**src/rtl/fir_pkg.sv**
```systemverilog
// Shared definitions for the block FIR front-end.
//   IN_SAMPLE_WIDTH  : width of one raw input sample (signed).
//   OUT_SAMPLE_WIDTH : width of one filtered result from the filter core.
//   MAX_SAMPLES_NUM  : largest block size any instance may be built with.
//   seq_state_t      : sequencer FSM states.
package fir_pkg;

  localparam int unsigned IN_SAMPLE_WIDTH  = 16;
  localparam int unsigned OUT_SAMPLE_WIDTH = 32;
  localparam int unsigned MAX_SAMPLES_NUM  = 8;

  typedef enum logic [1:0] {
    IDLE,
    RUN,
    DRAIN
  } seq_state_t;

endpackage

```
**src/rtl/fir_result_serializer.sv**
```systemverilog
// Result capture and valid/ready serialiser for the block FIR.
//   clkIn, nResetIn   : clock, asynchronous active-low reset.
//   captureIn         : load captureDataIn and start emitting from sample 0.
//   captureDataIn     : packed filter results, sample 0 in the MSB slice.
//   resultReadyIn     : downstream accepts resultOut.
//   resultOut         : current result (0 when not valid).
//   resultValidOut    : resultOut valid.
//   lastAcceptedOut   : single-cycle pulse when the final result is accepted.
module fir_result_serializer
  import fir_pkg::*;
#(
  parameter int unsigned SAMPLES_NUM = 4
) (
  input  logic                                  clkIn,
  input  logic                                  nResetIn,
  input  logic                                  captureIn,
  input  logic [OUT_SAMPLE_WIDTH*SAMPLES_NUM-1:0] captureDataIn,
  input  logic                                  resultReadyIn,
  output logic [OUT_SAMPLE_WIDTH-1:0]           resultOut,
  output logic                                  resultValidOut,
  output logic                                  lastAcceptedOut
);

  localparam int unsigned ResW = OUT_SAMPLE_WIDTH * SAMPLES_NUM;
  localparam int unsigned IdxW = $clog2(MAX_SAMPLES_NUM);

  logic [ResW-1:0] resultQ, resultD;
  logic [IdxW-1:0] idxQ, idxD;
  logic            validQ, validD;
  logic            accept;
  logic            lastAccept;

  assign accept     = validQ && resultReadyIn;
  assign lastAccept = accept && (idxQ == IdxW'(SAMPLES_NUM - 1));

  always_comb begin
    resultD = resultQ;
    idxD    = idxQ;
    validD  = validQ;
    if (captureIn) begin
      resultD = captureDataIn;
      idxD    = '0;
      validD  = 1'b1;
    end else if (lastAccept) begin
      idxD   = '0;
      validD = 1'b0;
    end else if (accept) begin
      idxD = idxQ + IdxW'(1);
    end
  end

  // Sample k lives in slice N-1-k, so the first result comes from the top.
  always_comb begin
    resultOut = '0;
    if (validQ) begin
      for (int unsigned i = 0; i < SAMPLES_NUM; i++) begin
        if (idxQ == IdxW'(i)) begin
          resultOut = resultQ[OUT_SAMPLE_WIDTH*(SAMPLES_NUM-1-i) +: OUT_SAMPLE_WIDTH];
        end
      end
    end
  end

  assign resultValidOut  = validQ;
  assign lastAcceptedOut = lastAccept;

  always_ff @(posedge clkIn or negedge nResetIn) begin
    if (!nResetIn) begin
      resultQ <= '0;
      idxQ    <= '0;
      validQ  <= 1'b0;
    end else begin
      resultQ <= resultD;
      idxQ    <= idxD;
      validQ  <= validD;
    end
  end

endmodule

```
**src/rtl/fir_stream_sequencer.sv**
```systemverilog
// Streaming front-end and sequencer for the block FIR filter.
// Packs SAMPLES_NUM input samples, launches the filter with a one-cycle start,
// holds the filter input until done, then serialises the packed results.
//   clkIn, nResetIn            : clock, asynchronous active-low reset.
//   sampleIn/ValidIn/ReadyOut  : input sample stream.
//   firStartOut, firDataOut    : filter launch pulse and held block input.
//   firBusyIn, firDoneIn       : filter status.
//   firDataIn                  : filter packed results.
//   resultOut/ValidOut/ReadyIn : output result stream.
//   errOut                     : sticky protocol error.
module fir_stream_sequencer
  import fir_pkg::*;
#(
  parameter int unsigned SAMPLES_NUM = 4
) (
  input  logic                                   clkIn,
  input  logic                                   nResetIn,
  input  logic [IN_SAMPLE_WIDTH-1:0]             sampleIn,
  input  logic                                   sampleValidIn,
  output logic                                   sampleReadyOut,
  output logic                                   firStartOut,
  input  logic                                   firBusyIn,
  input  logic                                   firDoneIn,
  output logic [IN_SAMPLE_WIDTH*SAMPLES_NUM-1:0]  firDataOut,
  input  logic [OUT_SAMPLE_WIDTH*SAMPLES_NUM-1:0] firDataIn,
  output logic [OUT_SAMPLE_WIDTH-1:0]            resultOut,
  output logic                                   resultValidOut,
  input  logic                                   resultReadyIn,
  output logic                                   errOut
);

  localparam int unsigned PackW = IN_SAMPLE_WIDTH * SAMPLES_NUM;
  localparam int unsigned CntW  = $clog2(MAX_SAMPLES_NUM + 1);

  seq_state_t       stateQ, stateD;
  logic [PackW-1:0] packQ, packD;
  logic [PackW-1:0] firDataQ, firDataD;
  logic [CntW-1:0]  packCountQ, packCountD;
  logic             firStartQ, firStartD;
  logic             errQ, errD;
  logic             packFull;
  logic             sampleAccept;
  logic             launch;
  logic             capture;
  logic             lastAccepted;

  assign packFull       = (packCountQ == CntW'(SAMPLES_NUM));
  assign sampleReadyOut = !packFull;
  assign sampleAccept   = sampleValidIn && !packFull;

  // Packing is free-running so the next block fills while this one runs.
  // Launch and acceptance are exclusive because launch requires a full pack.
  always_comb begin
    packD      = packQ;
    packCountD = packCountQ;
    if (sampleAccept) begin
      for (int unsigned i = 0; i < SAMPLES_NUM; i++) begin
        if (packCountQ == CntW'(i)) begin
          packD[IN_SAMPLE_WIDTH*i +: IN_SAMPLE_WIDTH] = sampleIn;
        end
      end
      packCountD = packCountQ + CntW'(1);
    end
    if (launch) begin
      packCountD = '0;
    end
  end

  always_comb begin
    stateD    = stateQ;
    firStartD = 1'b0;
    firDataD  = firDataQ;
    errD      = errQ;
    launch    = 1'b0;
    capture   = 1'b0;
    unique case (stateQ)
      IDLE: begin
        if (packFull && !firBusyIn) begin
          launch    = 1'b1;
          firStartD = 1'b1;
          firDataD  = packQ;
          stateD    = RUN;
        end
      end
      RUN: begin
        if (firDoneIn) begin
          capture = 1'b1;
          stateD  = DRAIN;
        end else if (!firStartQ && !firBusyIn) begin
          // firStartQ marks the first RUN cycle, before busy can respond.
          errD = 1'b1;
        end
      end
      DRAIN: begin
        if (lastAccepted) begin
          stateD = IDLE;
        end
      end
      default: stateD = IDLE;
    endcase
    if (firDoneIn && (stateQ != RUN)) begin
      errD = 1'b1;
    end
  end

  fir_result_serializer #(
    .SAMPLES_NUM(SAMPLES_NUM)
  ) uSerializer (
    .clkIn          (clkIn),
    .nResetIn       (nResetIn),
    .captureIn      (capture),
    .captureDataIn  (firDataIn),
    .resultReadyIn  (resultReadyIn),
    .resultOut      (resultOut),
    .resultValidOut (resultValidOut),
    .lastAcceptedOut(lastAccepted)
  );

  assign firStartOut = firStartQ;
  assign firDataOut  = firDataQ;
  assign errOut      = errQ;

  always_ff @(posedge clkIn or negedge nResetIn) begin
    if (!nResetIn) begin
      stateQ     <= IDLE;
      packQ      <= '0;
      packCountQ <= '0;
      firDataQ   <= '0;
      firStartQ  <= 1'b0;
      errQ       <= 1'b0;
    end else begin
      stateQ     <= stateD;
      packQ      <= packD;
      packCountQ <= packCountD;
      firDataQ   <= firDataD;
      firStartQ  <= firStartD;
      errQ       <= errD;
    end
  end

endmodule

```
**config.mk**
```make
export PLATFORM = asap7
export DESIGN_NAME = fir_stream_sequencer
export DESIGN_NICKNAME = d
export VERILOG_FILES = /design/src/rtl/fir_pkg.sv /design/src/rtl/fir_result_serializer.sv /design/src/rtl/fir_stream_sequencer.sv
export SDC_FILE = /design/constraint.sdc
export NUM_CORES = 1
export LEC_CHECK = 0
export BUFFER_PORTS_ARGS = -buffer_cell BUFx4_ASAP7_75t_R
export CAP_MARGIN = 15
export CORE_MARGIN = 2
export CORE_UTILIZATION = 30
export CORNER = BC
export DETAILED_ROUTE_END_ITERATION = 7
export GPL_ROUTABILITY_DRIVEN = 1
export PLACE_DENSITY = 0.49
export SYNTH_ARGS = -nofsm -noshare
export SYNTH_HDL_FRONTEND = slang
export SYNTH_SLANG_ARGS = --single-unit
```
**constraint.sdc**
```tcl
# times in ps, capacitances in fF
create_clock -name clkIn -period 240 [get_ports clkIn]
set_clock_uncertainty 10 [all_clocks]
set_input_delay 24 -clock clkIn [delete_from_list [all_inputs] [get_ports clkIn]]
set_output_delay 24 -clock clkIn [all_outputs]
set_load 3 [all_outputs]
```
==> results.ini, run 1 <==
[worst_setup_path]
worstSetupStartpoint = uSerializer.idxQ[0]
critPathLaunchType = flip-flop
endpoint_kind = primary output
arrival_ps = 230
crit_fanout = 7
rr_startpoint = stateQ[0]
required_ps = 206
path_class = flip-flop to primary output

[die]
core_area_um2 = 594
die_w_um = 28.6
rows = 90
dieHeight_um = 28.6
ios = 250
start_util_pct = 30.4
die_area_um2 = 816

[clock_tree]
cts_sinks = 268
cts_max_level = 1
numCtsBuffers = 17
cts-root-buf = BUFx8
clkTransAtPathRegs_ps = 17
tritoncts = built
clockBufferDepth = 3
insertion_delay_ps = 67

[sta]
rsz0062_at_grt = yes
timing.fmax_mhz = 3780
worst-slew-pin-transition_ps = 125
final.min_clock_period_ps = 264
setup_viol = 32
slew_headroom_pct = 60.8
hold_viol = 0
fin_ws_ps = -24.3
maxSlewViolCount = 0
finalCritPeriodShare_pct = 110

[pwr]
p_per_area_nw_per_um2 = 33000
p_leak_nw = 144
vdd_drop_max_mv = 7.55

[placed_design]
port_buffers = 249
dpl_worst_slack_ps = 15.0
hpwl_mm = 3.50
gp_congestion = 0.552
placed_area_um2 = 221

[grt]
grt_pass1_vias = 13200
grt_usage_pct = 7.48
grt_pass1_wl_mm = 7.84
grt_max_degree = 45
grt_overflow = 0

[synthesis]
synthFlopType = DFFASRHQNx1
synth_common_cells = 268 x DFFASRHQNx1, 180 x AO21x1, 145 x NAND2x1
ys_types = 22
synthCells = 1202
async_reset_ff_share_pct = 100
synth_most_common_cell = DFFASRHQNx1
syn_area_per_cell_um2 = 0.151
synthTopCellsByArea = DFFASRHQNx1 56%, AO21x1 8.7%, NAND2x1 7.0%, OA21x2 6.4%, NOR2x1 5.5%
yosysSeqAreaShare_pct = 56.1
synth_top_area_share_pct = 56.1
syn_area_um2 = 181
ys_seq_elements = 268
synth_warnings = 1
synth.largest_area_cell = DFFASRHQNx1

[job]
maxCapViolCount = 0

[routing]
vias_per_cell = 6.21
wire_per_inst_um = 2.22
drt-total-wl_mm = 5.28
drt_first_pass_iters = 3
num_vias = 14800
route.detailed.drc = 0
ant_nets = 0
first_iter_violations = 325

[worst_hold_path]
min_from = firDataIn[63]
hold_class = input pin to flip-flop

[layout]
drive_gt1_share_pct = 48.9
final_cell_area_um2 = 268
regArea_um2 = 102
fin_nets = 2337
num-fill-cells = 3093
multi_input_area_um2 = 67.3
area_growth_syn_to_layout_pct = 47.8
n_antenna_cell = 0

[outcome]
outcome = finished, violations left
violations = setup timing

[cell type report]
class                      instances  share of cell area [%]
multi-input combinational        711                    25.2
clock buffer                      22                    2.25
inverter                         144                    2.36
tap                              180                    1.96
sequential                       268                    38.0
clock inverter                     7                   0.316
tie                              268                    4.38
timing repair buffer             777                    25.6
[per-layer routing]
layer	vias to the layer above	global-route usage [%]	wire (um)
M1	5545	-	-
M2	8320	18.0	2180
M3	759	14.2	2400
M4	141	2.91	510
M5	6	1.51	184
M6	0	0	0
M7	-	0	0
[cells in the final DEF, fill, tap and decap left out, types with 2 or more instances in the layout]
master / count
DFFASRHQNx1: 268
INVx4: 2
OA21x2: 113
AO21x1: 180
AND4x1: 2
BUFx6f: 38
OR5x1: 2
OR2x2: 3
NAND2x2: 8
NOR2x1: 113
OR3x1: 3
BUFx4: 231
AND2x6: 2
INVx1: 143
TIEHIx1: 268
AND2x2: 68
BUFx16f: 15
AND5x2: 2
BUFx3: 25
BUFx2: 471
NAND2x1: 137
AND3x1: 5
OA211x2: 65
INVx3: 4
BUFx12: 2
BUFx8: 6
XNOR2x2: 3
BUFx12f: 8
[kinds of logic (layout without fill, tap and decap cells)]
| kind of cell | after synthesis | after routing | share of synthesized area [%] |
|---|---|---|---|
| buffers and inverters | 223 | 950 | 7.14 |
| flip-flops | 268 | 268 | 56.1 |
| XOR/XNOR | 3 | 3 | 0.266 |
| AO/OA/AOI/OAI | 359 | 359 | 19.3 |
| AND/OR/NAND/NOR | 348 | 349 | 17.1 |
| other | 1 | 268 | 0.0242 |
[critical path, stage by stage, from the launching register on]
cell and delay, ps:
DFFASRHQNx1 44, BUFx3 20, BUFx12f 17, BUFx12f 17, NAND2x1 6, OA211x2 25
OA21x2 18, BUFx6f 13
[metrics by stage]
step / util [%] / cells / TNS [ps] / power [mW] / hold slack, ps
global route: 45.0 / 2377 / -1021 / 9.14 / 0.0425
detailed placement: 37.2 / 1857 / 0 / 6.80 / 24.9
floorplan: - / 1469 / 0 / 5.88 / -2.90
CTS: 43.9 / 2289 / -745 / 8.85 / -24.3
finish: 45.0 / 2377 / -699 / 8.84 / 1.63
global placement: 37.2 / 1857 / 0 / 6.80 / 24.7
[registers in the layout, summed over array words and instances (netlist names)]
register / cells
uSerializer.resultQ: 128
firDataOut: 64
packQ: 64
packCountQ: 4
uSerializer.idxQ: 3
stateQ: 2
errOut: 1
firStartOut: 1
uSerializer.resultValidOut: 1
[power by group]
group | switching, mW | internal [mW] | leakage (nW)
Combinational | 1.77 | 2.38 | 106
Sequential | 0.506 | 2.83 | 31.5
Clock | 0.640 | 0.721 | 6.46
[what timing repair did]
item / CTS / global route
cloned: 9 / 0
endpoints found under the setup margin: 32 / 32
resized for setup: 77 / 3
setup buffers: 10 / 1
hold buffers: 384 / 87
pin swaps: 45 / 14
hold endpoints to repair: 268 / 60
[final timing paths]
kind | endpoint | slack (ps) | cells after the start
max in group asynchronous | firDataOut[38] | 161 | 5
min in group asynchronous | uSerializer.resultQ[107] | 8 | 5
worst max register to register | uSerializer.resultQ[72] | 22 | 6
worst min-delay path | uSerializer.resultQ[63] | 2 | 5
worst max-delay path | resultOut[26] | -24 | 7
worst min register to register | firDataOut[13] | 33 | 2
No activity file was read; power rests on OpenSTA's default activity.
==> run 2: changes to the inputs <==
--- a/config.mk
+++ b/config.mk
@@ -15,4 +15,6 @@
 export PLACE_DENSITY = 0.49
 export SYNTH_ARGS = -nofsm -noshare
 export SYNTH_HDL_FRONTEND = slang
+export SYNTH_HIERARCHICAL = 1
+export SYNTH_MINIMUM_KEEP_SIZE = 0
 export SYNTH_SLANG_ARGS = --single-unit
==> constraint.sdc (replaced) <==
# times in ps, capacitances in fF
create_clock -name clkIn -period 240 [get_ports clkIn]
set_clock_uncertainty 10 [all_clocks]
set_input_delay 0 -clock clkIn [delete_from_list [all_inputs] [get_ports clkIn]]
set_output_delay 0 -clock clkIn [all_outputs]
set_load 3 [all_outputs]
==> run 2 against run 1 <==
Net effect: the run now ends clean; via count grew 11%; clock power hardly changed; power up 5.4%; worst setup slack improved by 24 ps; largest power group unchanged.
==> results.ini, run 2 <==
[outcome]
outcome = finished, final reports clean

[worst_setup_path]
required_ps = 230  ; +24 ps
endpoint_kind = primary output
crit_fanout = 10  ; +3
slowest_delay_ps = 48  ; +5 ps
slowest_stage = DFFASRHQNx1
arrival_ps = 230  ; about the same
cp_cell_sequence = BUFx3 -> BUFx12f -> NAND2x1 -> OA211x2 -> OA21x2 -> BUFx4
path_class = flip-flop to primary output
critPathLaunchType = flip-flop

[layout]
utilization_pct = 49.2  ; +4.2 points
mostFrequentLayoutCells = 817 x BUFx2, 268 x DFFASRHQNx1, 268 x TIEHIx1, 227 x BUFx4, 179 x AO21x1
num-fill-cells = 3036  ; -1.8%
area_growth_syn_to_layout_pct = 61.3
regMostFlops = uSerializer/resultQ
layout_commonest_cell = BUFx2
n_antenna_cell = 0  ; unchanged
fin_nets = 2688  ; +15%
stdcell_count = 2729  ; +15%
drive_gt1_share_pct = 55.6  ; +6.7 points
largest_reg_flops = 128  ; unchanged

[sta]
slew_headroom_pct = 44.2  ; -17 points
final.min_clock_period_ps = 240  ; -24.5 ps
worst-slew-pin-transition_ps = 179  ; +53.2 ps
final.setup.tns_ps = 0  ; +699 ps
fin_ws_ps = 0.150  ; +24.5 ps
rsz0062_at_grt = yes
hold_viol = 0  ; unchanged
timing.fmax_mhz = 4170  ; +10%
maxSlewViolCount = 0  ; unchanged
hold_slack_ps = 1.16  ; -0.467 ps
setup_viol = 0  ; -100%
finalCritPeriodShare_pct = 99.9  ; -10 points

[routing]
wire_per_inst_um = 2.08  ; -6.4%
wl_m2_mm = 2.14  ; -1.8%
vias_per_cell = 6.01  ; -3.3%
m3_length_mm = 2.79  ; +16%
route.detailed.drc = 0  ; unchanged
first_iter_violations = 372  ; +14%
drt_first_pass_iters = 4  ; +1
wl_m4_um = 513  ; +0.59%
num_vias = 16400  ; +11%
ant_nets = 0  ; unchanged
drt-total-wl_mm = 5.67  ; +7.4%

[die]
die_area_um2 = 820  ; +0.55%
dieHeight_um = 28.6  ; +0.27%
ios = 250  ; unchanged
core_area_um2 = 597  ; +0.44%
die_w_um = 28.6  ; +0.27%
start_util_pct = 30.5  ; +0.059 points
rows = 90  ; unchanged

[pwr]
p_per_area_nw_per_um2 = 31700  ; -4.0%
vdd_drop_max_mv = 8.57  ; +14%
p_leak_nw = 160  ; +12%

[clock_tree]
numCtsBuffers = 17  ; unchanged
clkTransAtPathRegs_ps = 13  ; -4 ps
clockBufferDepth = 3  ; unchanged
cts_max_level = 1  ; unchanged
cts-root-buf = BUFx8
insertion_delay_ps = 66  ; about the same
cts_sinks = 268  ; unchanged
tritoncts = built

[placed_design]
dpl.cell_count = 1856  ; -0.054%
hpwl_mm = 3.40  ; -2.9%
dpl_worst_slack_ps = 41.2  ; +26.2 ps
gp_congestion = 0.541  ; -1.8%
port_buffers = 249  ; unchanged

[synthesis]
synthCells = 1209  ; +0.58%
synth_top_area_share_pct = 55.8  ; -0.36 points
syn_area_per_cell_um2 = 0.151  ; about the same
ys_types = 24  ; +9.1%
synth_compound_area_share_pct = 19.2  ; -0.17 points
synthTopCellsByArea = DFFASRHQNx1 56%, AO21x1 8.6%, NAND2x1 6.9%, OA21x2 6.3%, NOR2x1 5.5%
synth-simple-area-share_pct = 17.1  ; +0.044 points
synth_xor_xnor_area_share_pct = 0.272  ; +0.0063 points
yosysSeqAreaShare_pct = 55.8  ; -0.36 points
synth_most_common_cell = DFFASRHQNx1
async_reset_ff_share_pct = 100  ; unchanged
synth_warnings = 33  ; +32
syn_area_um2 = 182  ; +0.64%
synth_comb_area_leader = compound AO/OA/AOI/OAI gates
synth.largest_area_cell = DFFASRHQNx1
ys_seq_elements = 268  ; unchanged
synth_common_cells = 268 x DFFASRHQNx1, 179 x AO21x1, 146 x INVx1
synthFlopType = DFFASRHQNx1
synthAdderAreaFrac_pct = 0  ; unchanged

[grt]
grt_usage_pct = 7.20  ; -0.28 points
grt_pass1_vias = 13300  ; +0.45%
grt_max_degree = 66  ; +47%
grt_pass1_wl_mm = 7.66  ; -2.4%
grt_overflow = 0  ; unchanged

[job]
maxCapViolCount = 0  ; unchanged

[worst_hold_path]
hold_class = input pin to flip-flop

run 2: changes by cell type in the layout (fill, tap and decap cells not counted), sizes merged, moves of 2 or more:
cell	previous run	this run
NOR2	113	115
BUF	799	1145
INV	150	153
AND2	71	74
run 2: where the power goes:
group	internal, mW	switching, mW	total [mW]
combinational	2.67	1.90	4.57
sequential	2.90	0.510	3.41
clock	0.675	0.660	1.33
total	6.24	3.07	9.31
run 2: area by class of cell:
cell class	count	area [um2]	area share, %
Multi-Input combinational cell	714	67.4	22.9
Clock buffer	23	5.66	1.93
Sequential cell	268	102	34.6
Clock inverter	7	0.977	0.332
Tap cell	180	5.25	1.79
Timing Repair Buffer	1122	94.8	32.3
Inverter	147	6.49	2.21
Tie cell	268	11.7	3.99
run 2: cells by family (layout without fill, tap and decap cells):
logic type                count (synthesis)  in the layout
other                                     2            268
AOI/OAI and AO/OA                       358            358
DFF                                     268            268
buffers and inverters                   227           1299
xor gates and xnor gates                  3              3
and+or+nand+nor                         351            353
run 2: metal layers:
metal / global-route usage [%] / share of wire [%] / vias up
M7: 0 / 0 / -
M6: 0 / 0 / 0
M5: 1.71 / 4.0 / 0
M4: 2.77 / 9.1 / 159
M3: 14.4 / 49 / 848
M2: 16.4 / 38 / 9150
M1: - / - / 6249
run 2: final timing paths:
check | start | endpoint | slack (ps) | depth (start not counted)
setup / recovery | uSerializer/idxQ[0] | resultOut[0] | 0.2 | 6
max in group asynchronous | nResetIn | firDataOut[1] | 97 | 7
min in group asynchronous | nResetIn | uSerializer/resultQ[91] | 8 | 6
hold reg to reg | packQ[49] | firDataOut[49] | 35 | 2
setup reg to reg | stateQ[0] | uSerializer/resultQ[81] | 6 | 7
hold / removal | firDataIn[36] | uSerializer/resultQ[36] | 1 | 7
run 2: what timing repair did:
item,in CTS,in global routing
endpoints found under the setup margin,32,38
setup buffers,9,8
pin swaps,4,10
resized for setup,23,64
gates cloned,2,11
endpoints found under the hold margin,479,141
hold buffers,383,430
run 2: per-stage QoR:
step / total power, mW / area [um2]
final: 9.31 / 294
after global routing: 9.63 / 294
after CTS: 8.87 / 258
after detailed placement: 6.92 / 222
after global placement: 6.92 / 222
after floorplan: 6.09 / 194
run 2: critical path: cells and delay by family, from the launching register on:
family | cells | cell delay (ps)
AND/OR/NAND/NOR | 1 | 7
buffers and inverters | 3 | 60
AO/OA/AOI/OAI | 2 | 45
flip-flops | 1 | 48
==> run 3: changes to the inputs <==
--- a/config.mk
+++ b/config.mk
@@ -5,6 +5,7 @@
 export SDC_FILE = /design/constraint.sdc
 export NUM_CORES = 1
 export LEC_CHECK = 0
+export ABC_AREA = 1
 export BUFFER_PORTS_ARGS = -buffer_cell BUFx4_ASAP7_75t_R
 export CAP_MARGIN = 15
 export CORE_MARGIN = 2
==> run 3 against run 2 <==
Net effect: the flow now finishes with violations (hold timing, setup timing); core utilization grew 0.66 points; worst setup slack lost 17 ps; synthesized area is 6.3% higher; sequential share of layout area shrank 2.5 points; register-to-register slack hardly changed; fmax decreased by 6.7%; final area rose by 7.9%; global-route usage increased by 0.24 points; critical path type unchanged; largest cell class is now non-clock buffers.
==> results.ini, run 3 <==
[job]
maxCapViolCount = 0  ; unchanged

[grt]
grt_usage_pct = 7.44  ; +0.24 points
grt_pass1_wl_mm = 8.14  ; +6.3%
grt_max_degree = 65  ; -1.5%
grt_pass1_vias = 13400  ; +1.1%
grt_overflow = 0  ; unchanged

[synthesis]
synth.largest_area_cell = DFFASRHQNx1
synthFlopType = DFFASRHQNx1
syn_area_um2 = 194  ; +6.3%
synth_most_common_cell = DFFASRHQNx1
synth-simple-area-share_pct = 26.2  ; +9.1 points
synthTopCellsByArea = DFFASRHQNx1 52%, NOR2x1 11%, NOR3x1 8.0%, NAND2x1 6.3%, AO21x1 6.0%
synth_top_area_share_pct = 52.5  ; -3.3 points
synthAdderAreaFrac_pct = 0  ; unchanged
synth_common_cells = 268 x DFFASRHQNx1, 236 x NOR2x1, 140 x NAND2x1
ys_types = 23  ; -4.2%
ys_seq_elements = 268  ; unchanged
yosysSeqAreaShare_pct = 52.5  ; -3.3 points
async_reset_ff_share_pct = 100  ; unchanged
synth_warnings = 33  ; unchanged
synthCells = 1224  ; +1.2%
synth_compound_area_share_pct = 15.5  ; -3.7 points
syn_area_per_cell_um2 = 0.158  ; +5.0%
synth_xor_xnor_area_share_pct = 0.166  ; -0.11 points
synth_comb_area_leader = simple AND/OR/NAND/NOR gates

[layout]
layout_commonest_cell = BUFx2
mostFrequentLayoutCells = 881 x BUFx2, 268 x DFFASRHQNx1, 268 x TIEHIx1, 227 x NOR2x1, 222 x BUFx4
utilization_pct = 49.9  ; +0.66 points
fin_nets = 2791  ; +3.8%
stdcell_count = 2885  ; +5.7%
area_growth_syn_to_layout_pct = 63.8
drive_gt1_share_pct = 51.3  ; -4.3 points
final_cell_area_um2 = 317  ; +7.9%
regMostFlops = uSerializer/resultQ
largest_reg_flops = 128  ; unchanged
n_antenna_cell = 0  ; unchanged

[routing]
wl_m2_mm = 2.27  ; +6.0%
ant_nets = 0  ; unchanged
m3_length_mm = 3.05  ; +9.3%
drt_first_pass_iters = 4  ; unchanged
wl_m4_um = 580  ; +13%
drt-total-wl_mm = 6.12  ; +8.1%
route.detailed.drc = 0  ; unchanged
vias_per_cell = 5.91  ; -1.6%
first_iter_violations = 303  ; -19%
wire_per_inst_um = 2.12  ; +2.2%
num_vias = 17100  ; +4.0%

[sta]
finalCritPeriodShare_pct = 107  ; +7.2 points
fin_ws_ps = -17.1  ; -17.2 ps
slew_headroom_pct = 40.2  ; -4.1 points
hold_viol = 1  ; +1
final.min_clock_period_ps = 257  ; +17.2 ps
maxSlewViolCount = 0  ; unchanged
hold_slack_ps = -18.7  ; -19.8 ps
timing.fmax_mhz = 3890  ; -6.7%
setup_viol = 32  ; +32
worst-slew-pin-transition_ps = 192  ; +13.0 ps
final.setup.tns_ps = -451  ; -451 ps
rsz0062_at_grt = yes

[placed_design]
placed_area_um2 = 237  ; +6.7%
gp_congestion = 0.547  ; +0.96%
hpwl_mm = 3.89  ; +14%
port_buffers = 249  ; unchanged
dpl.cell_count = 1936  ; +4.3%

[die]
die_area_um2 = 864  ; +5.4%
die_w_um = 29.4  ; +2.7%
core_area_um2 = 636  ; +6.5%
ios = 250  ; unchanged
dieHeight_um = 29.4  ; +2.7%
start_util_pct = 30.4  ; -0.061 points
rows = 93  ; +3.3%

[pwr]
vdd_drop_max_mv = 8.92  ; +4.1%
p_per_area_nw_per_um2 = 33900  ; +6.9%
p_leak_nw = 161  ; +0.11%

[worst_setup_path]
reg2reg_slack_ps = 7  ; about the same
path_class = flip-flop to primary output
crit_fanout = 8  ; -2
required_ps = 230  ; about the same
reg2regPathDepth = 6  ; -1
r2r-end = uSerializer/resultQ[88]
rr_startpoint = stateQ[0]
endpoint_kind = primary output
critPathLaunchType = flip-flop
arrival_ps = 247  ; +17 ps

[worst_hold_path]
min_to = uSerializer/resultQ[3]
hold_class = input pin to flip-flop
min_from = firDataIn[3]
worstHoldPathCells = 5  ; -2

[outcome]
outcome = finished, violations left
violations = hold timing, setup timing

[clock_tree]
insertion_delay_ps = 68  ; about the same
clockBufferDepth = 3  ; unchanged
cts_max_level = 1  ; unchanged
cts_sinks = 268  ; unchanged
cts-root-buf = BUFx8
numCtsBuffers = 17  ; unchanged
tritoncts = built
clkTransAtPathRegs_ps = 13  ; about the same

[run 3: cell families after synthesis]
kind of cell              Yosys count
other                               2
and+or+nand+nor                   492
buffers and inverters             162
AOI/OAI and AO/OA                 298
xor gates and xnor gates            2
DFF                               268
[run 3: worst max-delay path, stage by stage (launching register included)]
cell	delay (ps)
DFFASRHQNx1	44
BUFx3	17
BUFx6f	12
NAND2x2	18
BUFx6f	22
NOR3x1	13
NOR2x1	13
AOI21x1	11
BUFx4	22
[run 3: per-layer routing]
layer  up-vias  global-route usage, %
M7           -                      0
M6           0                      0
M5           2                   1.83
M4         165                   2.67
M3         913                   14.7
M2        9514                   17.2
M1        6469                      -
[run 3: power by group]
group	leakage, nW	switching (mW)	total (mW)	internal [mW]
clock	6.48	0.647	1.38	0.730
sequential	31.7	0.746	3.67	2.92
combinational	122	2.84	5.70	2.87
total	161	4.23	10.7	6.52
[run 3: area by class of cell]
type                       instances  area, um2
tie                              268       11.7
fill                            3103        319
tap                              233       6.79
clock inverter                     6      0.583
multi-input combinational        793       84.7
clock buffer                      24       6.15
inverter                          78       3.47
sequential                       268        102
timing repair buffer            1215        102
[run 3: worst max path at each step]
| stage | start | to | cells after the start |
|---|---|---|---|
| CTS | uSerializer/idxQ[1] | resultOut[2] | 7 |
| global route | uSerializer/idxQ[0] | resultOut[6] | 9 |
| floorplan | stateQ[0] | uSerializer/resultQ[100] | 6 |
| detailed placement | uSerializer/idxQ[1] | resultOut[30] | 5 |
| finish | uSerializer/idxQ[0] | resultOut[6] | 8 |
| global placement | uSerializer/idxQ[1] | resultOut[30] | 5 |
[run 3: what timing repair did]
item                                    CTS  global route
hold endpoints to repair                510           156
resized for setup                        39            67
cloned                                    2             7
setup buffers                             5            26
pin swaps                                 2            28
endpoints found under the setup margin   32            54
hold buffers                            397           482
[run 3: through the flow]
stage                     setup slack, ps  total power, mW
after detailed placement             25.3             8.26
after global routing                -28.4             11.1
after global placement               26.7             8.25
final                               -17.1             10.7
after floorplan                      53.2             7.10
after CTS                           -16.5             10.2
